--- src/rtl/comb_sweep_pkg.sv ---
// Shared types and default parameters for the combinational-function sweep controller.
package comb_sweep_pkg;

    localparam int unsigned N_IN_DEF          = 4;
    localparam int unsigned SETTLE_CYCLES_DEF = 4;
    localparam int unsigned SETTLE_W          = 8;

    typedef enum logic [1:0] {
        ST_IDLE   = 2'd0,
        ST_SETTLE = 2'd1,
        ST_SAMPLE = 2'd2,
        ST_DONE   = 2'd3
    } sweep_state_e;

endpackage

--- src/rtl/comb_sweep_timer.sv ---
// Settle counter: counts cycles a vector has been held; expire_c flags the last settle cycle.
module comb_sweep_timer
    import comb_sweep_pkg::*;
#(
    parameter int unsigned SETTLE_CYCLES = SETTLE_CYCLES_DEF
) (
    input  logic clk,
    input  logic rst,
    input  logic clr_i,
    input  logic en_i,
    output logic expire_c
);

    logic [SETTLE_W-1:0] cnt_q;

    always_ff @(posedge clk or posedge rst) begin
        if (rst) begin
            cnt_q <= '0;
        end else if (clr_i) begin
            cnt_q <= '0;
        end else if (en_i) begin
            cnt_q <= cnt_q + SETTLE_W'(1);
        end
    end

    assign expire_c = (cnt_q == SETTLE_W'(SETTLE_CYCLES - 1));

endmodule

--- src/rtl/comb_sweep_ctrl.sv ---
// Exhaustive sweep of all input vectors, comparing two combinational implementations.
module comb_sweep_ctrl
    import comb_sweep_pkg::*;
#(
    parameter int unsigned N_IN          = N_IN_DEF,
    parameter int unsigned SETTLE_CYCLES = SETTLE_CYCLES_DEF
) (
    input  logic            clk,
    input  logic            rst,
    input  logic            start,
    input  logic            abort,
    input  logic            z1,
    input  logic            z2,
    output logic [N_IN-1:0] vec,
    output logic            busy,
    output logic            done,
    output logic            pass,
    output logic [N_IN:0]   mismatch_cnt,
    output logic [N_IN-1:0] first_fail_vec,
    output logic            first_fail_valid
);

    localparam int unsigned CW = N_IN + 1;

    sweep_state_e    state_q;
    logic [N_IN-1:0] vec_q;
    logic            busy_q;
    logic            done_q;
    logic            pass_q;
    logic [CW-1:0]   cnt_q;
    logic [CW-1:0]   cnt_d;
    logic [N_IN-1:0] ff_vec_q;
    logic            ff_valid_q;
    logic            start_c;
    logic            miss_c;
    logic            expire_c;

    assign start_c = start && ((state_q == ST_IDLE) || (state_q == ST_DONE));
    assign miss_c  = z1 ^ z2;
    assign cnt_d   = cnt_q + CW'(miss_c);

    comb_sweep_timer #(
        .SETTLE_CYCLES (SETTLE_CYCLES)
    ) u_timer (
        .clk      (clk),
        .rst      (rst),
        .clr_i    (start_c || (state_q == ST_SAMPLE)),
        .en_i     (state_q == ST_SETTLE),
        .expire_c (expire_c)
    );

    // Abort takes priority over the sample so an aborted vector is never counted.
    always_ff @(posedge clk or posedge rst) begin
        if (rst) begin
            state_q    <= ST_IDLE;
            vec_q      <= '0;
            busy_q     <= 1'b0;
            done_q     <= 1'b0;
            pass_q     <= 1'b0;
            cnt_q      <= '0;
            ff_vec_q   <= '0;
            ff_valid_q <= 1'b0;
        end else begin
            case (state_q)
                ST_IDLE, ST_DONE: begin
                    if (start) begin
                        state_q    <= ST_SETTLE;
                        vec_q      <= '0;
                        busy_q     <= 1'b1;
                        done_q     <= 1'b0;
                        pass_q     <= 1'b0;
                        cnt_q      <= '0;
                        ff_vec_q   <= '0;
                        ff_valid_q <= 1'b0;
                    end
                end
                ST_SETTLE: begin
                    if (abort) begin
                        state_q <= ST_IDLE;
                        busy_q  <= 1'b0;
                        done_q  <= 1'b0;
                        pass_q  <= 1'b0;
                    end else if (expire_c) begin
                        state_q <= ST_SAMPLE;
                    end
                end
                ST_SAMPLE: begin
                    if (abort) begin
                        state_q <= ST_IDLE;
                        busy_q  <= 1'b0;
                        done_q  <= 1'b0;
                        pass_q  <= 1'b0;
                    end else begin
                        cnt_q <= cnt_d;
                        if (miss_c && !ff_valid_q) begin
                            ff_vec_q   <= vec_q;
                            ff_valid_q <= 1'b1;
                        end
                        if (vec_q == '1) begin
                            state_q <= ST_DONE;
                            busy_q  <= 1'b0;
                            done_q  <= 1'b1;
                            pass_q  <= (cnt_d == '0);
                        end else begin
                            state_q <= ST_SETTLE;
                            vec_q   <= vec_q + N_IN'(1);
                        end
                    end
                end
                default: begin
                    state_q <= ST_IDLE;
                    busy_q  <= 1'b0;
                end
            endcase
        end
    end

    assign vec              = vec_q;
    assign busy             = busy_q;
    assign done             = done_q;
    assign pass             = pass_q;
    assign mismatch_cnt     = cnt_q;
    assign first_fail_vec   = ff_vec_q;
    assign first_fail_valid = ff_valid_q;

endmodule

--- config.mk ---
export PLATFORM = asap7
export DESIGN_NAME = comb_sweep_ctrl
export DESIGN_NICKNAME = d
export VERILOG_FILES = /design/src/rtl/comb_sweep_pkg.sv /design/src/rtl/comb_sweep_timer.sv /design/src/rtl/comb_sweep_ctrl.sv
export SDC_FILE = /design/constraint.sdc
export NUM_CORES = 1
export LEC_CHECK = 0
export ABC_AREA = 1
export BUFFER_PORTS_ARGS = -buffer_cell BUFx2_ASAP7_75t_R
export CAP_MARGIN = 15
export CORE_MARGIN = 0.5
export CORE_UTILIZATION = 45
export CORNER = TC
export CTS_BUF_LIST = BUFx4_ASAP7_75t_R
export CTS_CLUSTER_DIAMETER = 25
export CTS_CLUSTER_SIZE = 20
export DETAILED_ROUTE_END_ITERATION = 10
export GPL_TIMING_DRIVEN = 0
export HOLD_SLACK_MARGIN = 12.0
export PLACE_DENSITY = 0.66
export SLEW_MARGIN = 5
export SYNTH_ARGS = -nofsm -noshare
export SYNTH_HDL_FRONTEND = slang
export SYNTH_SLANG_ARGS = --single-unit
--- constraint.sdc ---
# times in ps, capacitances in fF
create_clock -name clk -period 290 [get_ports clk]
set_input_delay 58 -clock clk [delete_from_list [all_inputs] [get_ports clk]]
set_output_delay 58 -clock clk [all_outputs]
set_load 0.5 [all_outputs]
==> flow_metrics.env, run 1 <==
export IMPL_crit_fanout=6
export IMPL_cp_data_arrival_time_ps=295
export IMPL_synth_cell_area_um2=22.12
export IMPL_p_leak_nw=18.41
export IMPL_hold_path_class="input pin to flop"
export IMPL_ys_flop_type="DFFASRHQNx1"
export IMPL_hold_buffers=0
export IMPL_max_slew_worst_pin_slew_ps=229.5
export IMPL_seq_area_um2=10.24
export IMPL_portBuffers=22
export IMPL_maxSlewViolCount=0
export IMPL_setup_viol=0
export IMPL_path_clk_slew_ps=29
export IMPL_finalCriticalPeriod_ps=253.2
export IMPL_drc=0
export IMPL_fin_util_pct=56.81
export IMPL_clk_latency_ps=55
export IMPL_dieArea_um2=64.16
export IMPL_synth_top_cell_area_share_pct=46.28
export IMPL_slew_limit_headroom_pct=28.29
export IMPL_crit_start="state_q[0]"
export IMPL_synth_compound_area_share_pct=21.62
export IMPL_ff2ff_path_depth=7
export IMPL_worstSetupPathType="flop to flop"
export IMPL_die_h_um=8.010
export IMPL_num_antenna_cells=0
export IMPL_finClkSkew_ps=3.100
export IMPL_core_area_um2=47.02
export IMPL_grt_usage_pct=7.297
export IMPL_grt_pass1_wl_um=617
export IMPL_crit_required_ps=332
export IMPL_r2r_slack_ps=37
export IMPL_synth_warnings=1
export IMPL_end_kind="flop"
export IMPL_synth_cell_types=26
export IMPL_rows=25
export IMPL_status="finished clean"
export IMPL_layout_common_cells="DFFASRHQNx1 (27), TIEHIx1 (27), INVx1 (26)"
export IMPL_dp_hpwl_um=279.3
export IMPL_root_buffer="BUFx4"
export IMPL_fin_crit_sh_pct=87.32
export IMPL_start_util_pct=47.04
export IMPL_grt_max_degree=28
export IMPL_drt_first_pass_iters=2
export IMPL_synth_simple_area_share_pct=21.69
export IMPL_drive_gt1_share_pct=30.05
export IMPL_wirelength_um=352
export IMPL_drt_iter0_drc=19
export IMPL_multiInputGateArea_um2=10.22
export IMPL_grt_pass1_vias=1424
export IMPL_pin_count=23
export IMPL_wl_per_cell_um=1.391
export IMPL_syn_area_per_cell_um2=0.1465
export IMPL_die_x_um=8.010
export IMPL_yosys_area_share_adder_pct=0
export IMPL_fmax_mhz=3949
export IMPL_crit_path_end="vec[0]"
export IMPL_reg2reg_to="vec[0]"
export IMPL_tns_ps=0
export IMPL_netlist_top_cell_by_area="DFFASRHQNx1"
export IMPL_n_fill_cell=271
export IMPL_overflow=0
export IMPL_cts_tree="built"
export IMPL_cts_resized=0
export IMPL_vdd_ir_drop_max_mv=3.707
export IMPL_ys_seq_elements=27
export IMPL_syn_inst=151
export IMPL_synth_seq_area_share_pct=46.28
export IMPL_holdPathStages=3
export IMPL_nNetsFinal=210
export IMPL_cts_setup_buffers=0
export IMPL_globalplace_congestion=0.5166
export IMPL_rsz0062_at_grt="no"
export IMPL_drtAntennaViolNets=0
export IMPL_synthArstFlopShare_pct=100.0
export IMPL_worstSetupStartpointType="flop"
export IMPL_synth_xor_area_share_pct=2.900
export IMPL_synth_comb_area_leader="simple AND/OR/NAND/NOR gates"
export IMPL_cts_buffers=3
export IMPL_synthToLayoutAreaGrowth_pct=20.76
export IMPL_clockBufferDepth=2
export IMPL_hold_viol=0
export IMPL_worst_r2r_startpoint="state_q[0]"
export IMPL_viasPerCell=5.632
export IMPL_cts_max_level=1
export IMPL_numClockSinks=27
export IMPL_maxCapViolCount=0
export IMPL_routed_via_count=1425
export IMPL_power_per_cell_area_mw_per_mm2=12470
export IMPL_synthTopCellsByArea="DFFASRHQNx1 (46%), NOR2x1 (5.5%), INVx1 (5.1%)"
cell families (layout without fill, tap and decap cells):
group / Yosys count / count (layout)
other cells: 1 / 27
simple gates: 44 / 44
compound gates: 42 / 42
flops: 27 / 27
buf+inv: 33 / 59
xor+xnor: 4 / 4
per-layer routing:
metal  vias up  track usage (%)  wire length, µm
M6           0                0                0
M5           0            2.052                8
M2         788            17.10              148
M4          14            1.830               19
M1         565                -                -
M7           -                0                0
M3          58            14.48              175
Yosys cell counts (all sizes together), types with 3 or more instances:
cell type  number
OA21            7
AO22            5
AND2            4
XOR2            4
NAND2          12
AOI21           4
NOR2           19
AO21            9
DFFASRHQN      27
NAND3           4
AO32            5
INV            33
AND3            3
OAI21           9
critical path, stage by stage, from the launching register on:
cell and delay, ps:
DFFASRHQNx1 84, INVx2 22, NAND2x2 20, AND3x4 40, INVx3 14, OAI21x1 16, NAND2x1 18, OA21x2 24
area by class of cell:
type / count / area share, %
timing repair buffer: 22 / 6.004
clock buffer: 3 / 1.146
tie: 27 / 4.421
clock inverter: 1 / 0.3275
multi-input combinational: 90 / 38.26
inverter: 33 / 6.059
tap: 50 / 5.459
sequential: 27 / 38.32
where the power goes:
part | internal, mW | switching [mW] | total (mW)
clock network | 0.0206 | 0.0344 | 0.0551
logic | 0.0610 | 0.0997 | 0.161
registers | 0.0991 | 0.0181 | 0.117
total | 0.181 | 0.152 | 0.333
stage by stage:
stage | area (µm²) | cells | hold WS, ps | power, mW | worst slack [ps]
2_1_floorplan | 23.26 | 177 | 54.75 | 0.2539 | 51.46
3_3_place_gp | 26.32 | 249 | 56.25 | 0.2792 | 34.93
3_5_place_dp | 26.32 | 249 | 57.00 | 0.2816 | 33.85
4_1_cts | 26.71 | 253 | 27.14 | 0.3369 | 35.82
5_1_grt | 26.71 | 253 | 27.76 | 0.3486 | 26.20
6_report | 26.71 | 253 | 28.21 | 0.3330 | 36.78
flip-flops by register name (all words and copies together), names as in the netlist:
register          cells
busy                  1
done                  1
first_fail_valid      1
first_fail_vec        4
mismatch_cnt          5
pass                  1
state_q               2
u_timer.cnt_q         8
vec                   4
worst min path at each step:
stage                      from    endpoint  slack, ps
after floorplan            busy        busy         55
after global placement     busy        busy         56
after detailed placement   busy        busy         57
after CTS                 start  state_q[1]         27
after global routing      start  state_q[1]         28
final                     start  state_q[1]         28
Note: power is estimated with default switching activity, not from simulation.
==> run 2: changes to the inputs <==
CELL_PAD_IN_SITES_DETAIL_PLACEMENT = 0   (was default)
CELL_PAD_IN_SITES_GLOBAL_PLACEMENT = 2   (was default)
CORE_MARGIN = 1.2   (was 0.5)
CORE_UTILIZATION = 40   (was 45)
PLACE_DENSITY = default   (was 0.66)
PLACE_DENSITY_LB_ADDON = 0.1   (was default)
==> run 2 against run 1 <==
  * Power is essentially flat
  * Largest cell class unchanged
  * Critical path depth unchanged
  * Critical path type unchanged
  * Highest routed layer unchanged
  * Global-route usage is 2.1 points lower
  * Flip-flop and latch count unchanged
  * Core utilization fell by 4.9 points
  * Die area grew 51%
  * Hold slack lost 0.93 ps
==> flow_metrics.env, run 2 (synthesis gave the netlist of run 1 again) <==
export IMPL_grt_usage_pct=5.197
export IMPL_grt_pass1_vias=1383
export IMPL_routed_via_count=1427
export IMPL_regMostFlops="u_timer.cnt_q"
export IMPL_portBuffers=22
export IMPL_n_fill_cell=295
export IMPL_cts_tree="built"
export IMPL_path_clk_slew_ps=29
export IMPL_cp_slowest_cell="DFFASRHQNx1"
export IMPL_maxSlewViolCount=0
export IMPL_synthToLayoutAreaGrowth_pct=20.90
export IMPL_globalplace_congestion=0.5400
export IMPL_hold_buffers=0
export IMPL_power_per_cell_area_mw_per_mm2=12440
export IMPL_viasPerCell=5.596
export IMPL_wirelength_um=392
export IMPL_drc=0
export IMPL_hold_viol=0
export IMPL_drt_iter0_drc=37
export IMPL_power_frac_comb_pct=48.6
export IMPL_max_slew_worst_pin_slew_ps=234.9
export IMPL_fmax_mhz=3933
export IMPL_drt_first_pass_iters=3
export IMPL_seqPwrFrac_pct=35.4
export IMPL_switching_power_mw=0.1527
export IMPL_rows=26
export IMPL_setup_viol=0
export IMPL_cts_resized=0
export IMPL_overflow=0
export IMPL_route_m4_wl_um=22
export IMPL_slowest_delay_ps=85
export IMPL_cts_setup_buffers=0
export IMPL_grt_max_degree=28
export IMPL_fin_crit_sh_pct=87.67
export IMPL_die_h_um=9.836
export IMPL_core_area_um2=51.55
export IMPL_hp_start="start"
export IMPL_route_top_layer_used="M5"
export IMPL_clk_latency_ps=55
export IMPL_wl_m2_um=183
export IMPL_numClockSinks=27
export IMPL_internal_power_mw=0.1800
export IMPL_slew_limit_headroom_pct=26.60
export IMPL_root_buffer="BUFx4"
export IMPL_die_x_um=9.836
export IMPL_crit_fanout=6
export IMPL_crit_path_end="vec[0]"
export IMPL_finClkSkew_ps=3.525
export IMPL_swShare_pct=45.90
export IMPL_tns_ps=0
export IMPL_multiInputGateArea_um2=10.22
export IMPL_cp_data_arrival_time_ps=297
export IMPL_r2r_slack_ps=36
export IMPL_reg2reg_to="vec[0]"
export IMPL_largest_reg_flops=8
export IMPL_layout_common_cells="DFFASRHQNx1 (27), TIEHIx1 (27), INVx1 (26)"
export IMPL_start_util_pct=42.90
export IMPL_ff2ff_path_depth=7
export IMPL_crit_required_ps=332
export IMPL_worstSetupPathType="flop to flop"
export IMPL_cts_buffers=3
export IMPL_end_kind="flop"
export IMPL_seq_area_um2=10.24
export IMPL_worstSetupStartpointType="flop"
export IMPL_cts_max_level=1
export IMPL_hold_path_class="input pin to flop"
export IMPL_dieArea_um2=96.75
export IMPL_finalCriticalPeriod_ps=254.3
export IMPL_wl_m3_um=176
export IMPL_rsz0062_at_grt="no"
export IMPL_drive_gt1_share_pct=30.05
export IMPL_num_antenna_cells=0
export IMPL_drtAntennaViolNets=0
export IMPL_wl_per_cell_um=1.537
export IMPL_nNetsFinal=210
export IMPL_dp_hpwl_um=305.3
export IMPL_vdd_ir_drop_max_mv=3.001
export IMPL_p_leak_nw=18.36
export IMPL_status="finished clean"
export IMPL_worst_r2r_startpoint="state_q[0]"
export IMPL_crit_start="state_q[0]"
export IMPL_grt_pass1_wl_um=655
export IMPL_clock_power_share_pct=16.0
export IMPL_maxCapViolCount=0
export IMPL_fin_util_pct=51.87
export IMPL_clockBufferDepth=2
export IMPL_path_cells="INVx2, NAND2x2, AND3x4, INVx3, OAI21x1, NAND2x1, OA21x2"
export IMPL_pin_count=23
==> run 2: cell types whose count changed in the layout (fill, tap and decap cells not counted) <==
cell,before,now
INVx4,1,0
INVx2,4,5
==> run 2: power groups by stage <==
stage | combinational, mW | clock [mW] | sequential (mW)
2_1_floorplan | 0.135 | 0 | 0.118
3_3_place_gp | 0.162 | 0 | 0.120
3_5_place_dp | 0.164 | 0 | 0.121
4_1_cts | 0.164 | 0.0548 | 0.118
5_1_grt | 0.174 | 0.0581 | 0.119
6_report | 0.162 | 0.0533 | 0.118
==> run 2: layout make-up <==
class / count / share of cell area (%)
well taps: 52 / 5.671
inverters: 33 / 6.052
repair buffers: 22 / 5.998
clock buffers: 3 / 1.145
multi-input cells: 90 / 38.22
tie cells: 27 / 4.417
flip-flops and latches: 27 / 38.28
clock inverters: 1 / 0.2181
==> run 2: critical path: cells and delay by family, from the launching register on <==
family / cells / cell delay (ps)
DFF: 1 / 85
AOI/OAI and AO/OA: 2 / 40
buffers and inverters: 2 / 36
and+or+nand+nor: 3 / 78
==> run 2: how the worst min path moves through the flow <==
stage / depth (start not counted) / end / slack (ps)
after floorplan: 1 / busy / 55
after global placement: 1 / busy / 57
after detailed placement: 1 / busy / 58
after CTS: 3 / state_q[1] / 27
after global routing: 3 / state_q[1] / 27
final: 3 / state_q[1] / 27
==> run 2: metrics by stage <==
stage / instances / power, mW / hold WS, ps / cell area [µm²] / setup slack (ps)
after floorplan: 177 / 0.2539 / 54.75 / 23.26 / 51.46
after global placement: 251 / 0.2819 / 56.56 / 26.38 / 33.35
after global routing: 255 / 0.3507 / 26.87 / 26.74 / 25.03
after CTS: 255 / 0.3365 / 27.22 / 26.74 / 34.51
final: 255 / 0.3327 / 27.28 / 26.74 / 35.75
after detailed placement: 251 / 0.2841 / 57.52 / 26.38 / 30.17
==> run 2: layer usage <==
layer	up-vias	GRT usage, %
M1	565	-
M5	0	1.459
M4	11	1.530
M7	-	0
M2	799	12.80
M3	52	9.565
M6	0	0
==> run 3: changes to the inputs <==
clock period = 235 ps   (was 290 ps; I/O delays follow)
==> run 3 against run 2 <==
  * Routed wire length up 2.6%
  * Combinational power increased by 56%
  * Largest power group unchanged
  * Core utilization rose by 3.5 points
==> flow_metrics.env, run 3 (synthesis gave the netlist of run 1 again) <==
export IMPL_grt_pass1_vias=1491
export IMPL_internal_power_mw=0.2592
export IMPL_path_clk_slew_ps=29
export IMPL_vdd_ir_drop_max_mv=4.174
export IMPL_worstSetupPathType="flop to flop"
export IMPL_power_per_cell_area_mw_per_mm2=16150
export IMPL_hold_path_class="input pin to flop"
export IMPL_root_buffer="BUFx4"
export IMPL_rows=26
export IMPL_clockBufferDepth=2
export IMPL_grt_usage_pct=5.277
export IMPL_seqPwrFrac_pct=30.8
export IMPL_layout_common_cells="DFFASRHQNx1 (27), TIEHIx1 (27), INVx1 (25)"
export IMPL_portBuffers=22
export IMPL_grt_util_m4_pct=1.654
export IMPL_drive_gt1_share_pct=37.10
export IMPL_end_kind="flop"
export IMPL_nNetsFinal=228
export IMPL_status="finished clean"
export IMPL_maxSlewViolCount=0
export IMPL_viasPerCell=5.571
export IMPL_cts_tree="built"
export IMPL_fmax_mhz=4297
export IMPL_core_area_um2=51.55
export IMPL_slew_limit_headroom_pct=27.34
export IMPL_start_util_pct=42.90
export IMPL_pre_cts_ws_ps=-18.51
export IMPL_drt_iter0_drc=36
export IMPL_grt_pass1_wl_um=674
export IMPL_cp_data_arrival_time_ps=276
export IMPL_clk_latency_ps=56
export IMPL_worst_slack_ps=2.302
export IMPL_drc=0
export IMPL_wl_m2_um=174
export IMPL_switching_power_mw=0.2017
export IMPL_power_frac_comb_pct=54.9
export IMPL_wl_per_cell_um=1.473
export IMPL_dieArea_um2=96.75
export IMPL_grt_util_m3_pct=10.33
export IMPL_fin_util_pct=55.35
export IMPL_use_m2_pct=12.17
export IMPL_pin_count=23
export IMPL_routed_via_count=1521
export IMPL_tns_ps=0
export IMPL_grt_max_degree=28
export IMPL_hold_slack_ps=16.10
export IMPL_num_antenna_cells=0
export IMPL_synthToLayoutAreaGrowth_pct=29.00
export IMPL_die_x_um=9.836
export IMPL_drtAntennaViolNets=0
export IMPL_route_m4_wl_um=27
export IMPL_globalplace_congestion=0.5484
export IMPL_p_leak_nw=21.54
export IMPL_cts_buffers=3
export IMPL_hold_viol=0
export IMPL_swShare_pct=43.76
export IMPL_wl_m3_um=187
export IMPL_clock_power_share_pct=14.3
export IMPL_regMostFlops="u_timer.cnt_q"
export IMPL_drt_first_pass_iters=4
export IMPL_finClkSkew_ps=3.804
export IMPL_dp_hpwl_um=299.9
export IMPL_max_slew_worst_pin_slew_ps=232.5
export IMPL_p_total_mw=0.4609
export IMPL_rsz0062_at_grt="yes"
export IMPL_worstSetupStartpointType="flop"
export IMPL_largest_reg_flops=8
export IMPL_fin_crit_sh_pct=99.02
export IMPL_numClockSinks=27
export IMPL_crit_fanout=5
export IMPL_wirelength_um=402
export IMPL_crit_required_ps=278
export IMPL_hold_buffers=0
export IMPL_busiest_layer="M2"
export IMPL_die_h_um=9.836
export IMPL_maxCapViolCount=0
export IMPL_cts_max_level=1
export IMPL_overflow=0
export IMPL_setup_viol=0
export IMPL_finalCriticalPeriod_ps=232.7
## run 3: cell count changes in the layout (fill, tap and decap cells not counted)
cell,delta
BUFx3,+17
BUFx6f,+1
INVx1,-1
INVx4,+1
NAND2x1,-1
NAND2x2,+1
NOR2x1,-1
NOR2x2,+1
## run 3: worst paths after layout
check	depth (start not counted)	from	slack (ps)	to
max in group asynchronous	2	rst	150	u_timer.cnt_q[5]
setup / recovery	6	state_q[0]	2	vec[0]
hold reg to reg	1	done	56	done
hold / removal	3	start	16	state_q[1]
setup reg to reg	6	state_q[0]	2	vec[0]
min in group asynchronous	2	rst	46	first_fail_vec[0]
## run 3: power by group through the flow
| stage | sequential [mW] | combinational, mW | clock [mW] |
|---|---|---|---|
| 3_5_place_dp | 0.148 | 0.206 | 0 |
| 3_3_place_gp | 0.148 | 0.204 | 0 |
| 4_1_cts | 0.143 | 0.240 | 0.0681 |
| 6_report | 0.142 | 0.253 | 0.0660 |
| 2_1_floorplan | 0.146 | 0.171 | 0 |
| 5_1_grt | 0.143 | 0.267 | 0.0728 |
## run 3: metal layers
layer | vias up | share of wire (%)
M3 | 61 | 47
M2 | 846 | 43
M1 | 601 | -
M7 | - | 0
M5 | 0 | 3.0
M6 | 0 | 0
M4 | 13 | 6.7
## run 3: what timing repair did
item / 4_1_cts / 5_1_grt
cloned: 0 / 0
gates resized for setup: 1 / 1
endpoints found under the setup margin: 16 / 14
setup buffers: 10 / 8
pin swaps: 7 / 8
## run 3: metrics by stage
step,std cells,instance area (µm²)
2_1_floorplan,177,23.34
3_3_place_gp,251,26.46
3_5_place_dp,251,26.46
4_1_cts,265,27.76
5_1_grt,273,28.53
6_report,273,28.53
## run 3: area by class of cell
type / instances / area (µm²)
Tie cell: 27 / 1.181
Clock buffer: 3 / 0.3062
Inverter: 33 / 1.662
Multi-Input combinational cell: 90 / 10.34
Tap cell: 52 / 1.516
Sequential cell: 27 / 10.24
Clock inverter: 1 / 0.05832
Timing Repair Buffer: 40 / 3.237
Fill cell: 280 / 23.02
## run 3: worst max-delay path: stages (launching register included)
cell	delay (ps)
DFFASRHQNx1	80
NAND2x2	35
NOR2x2	29
INVx5	16
OAI21x1	16
NAND2x1	19
OA21x2	25
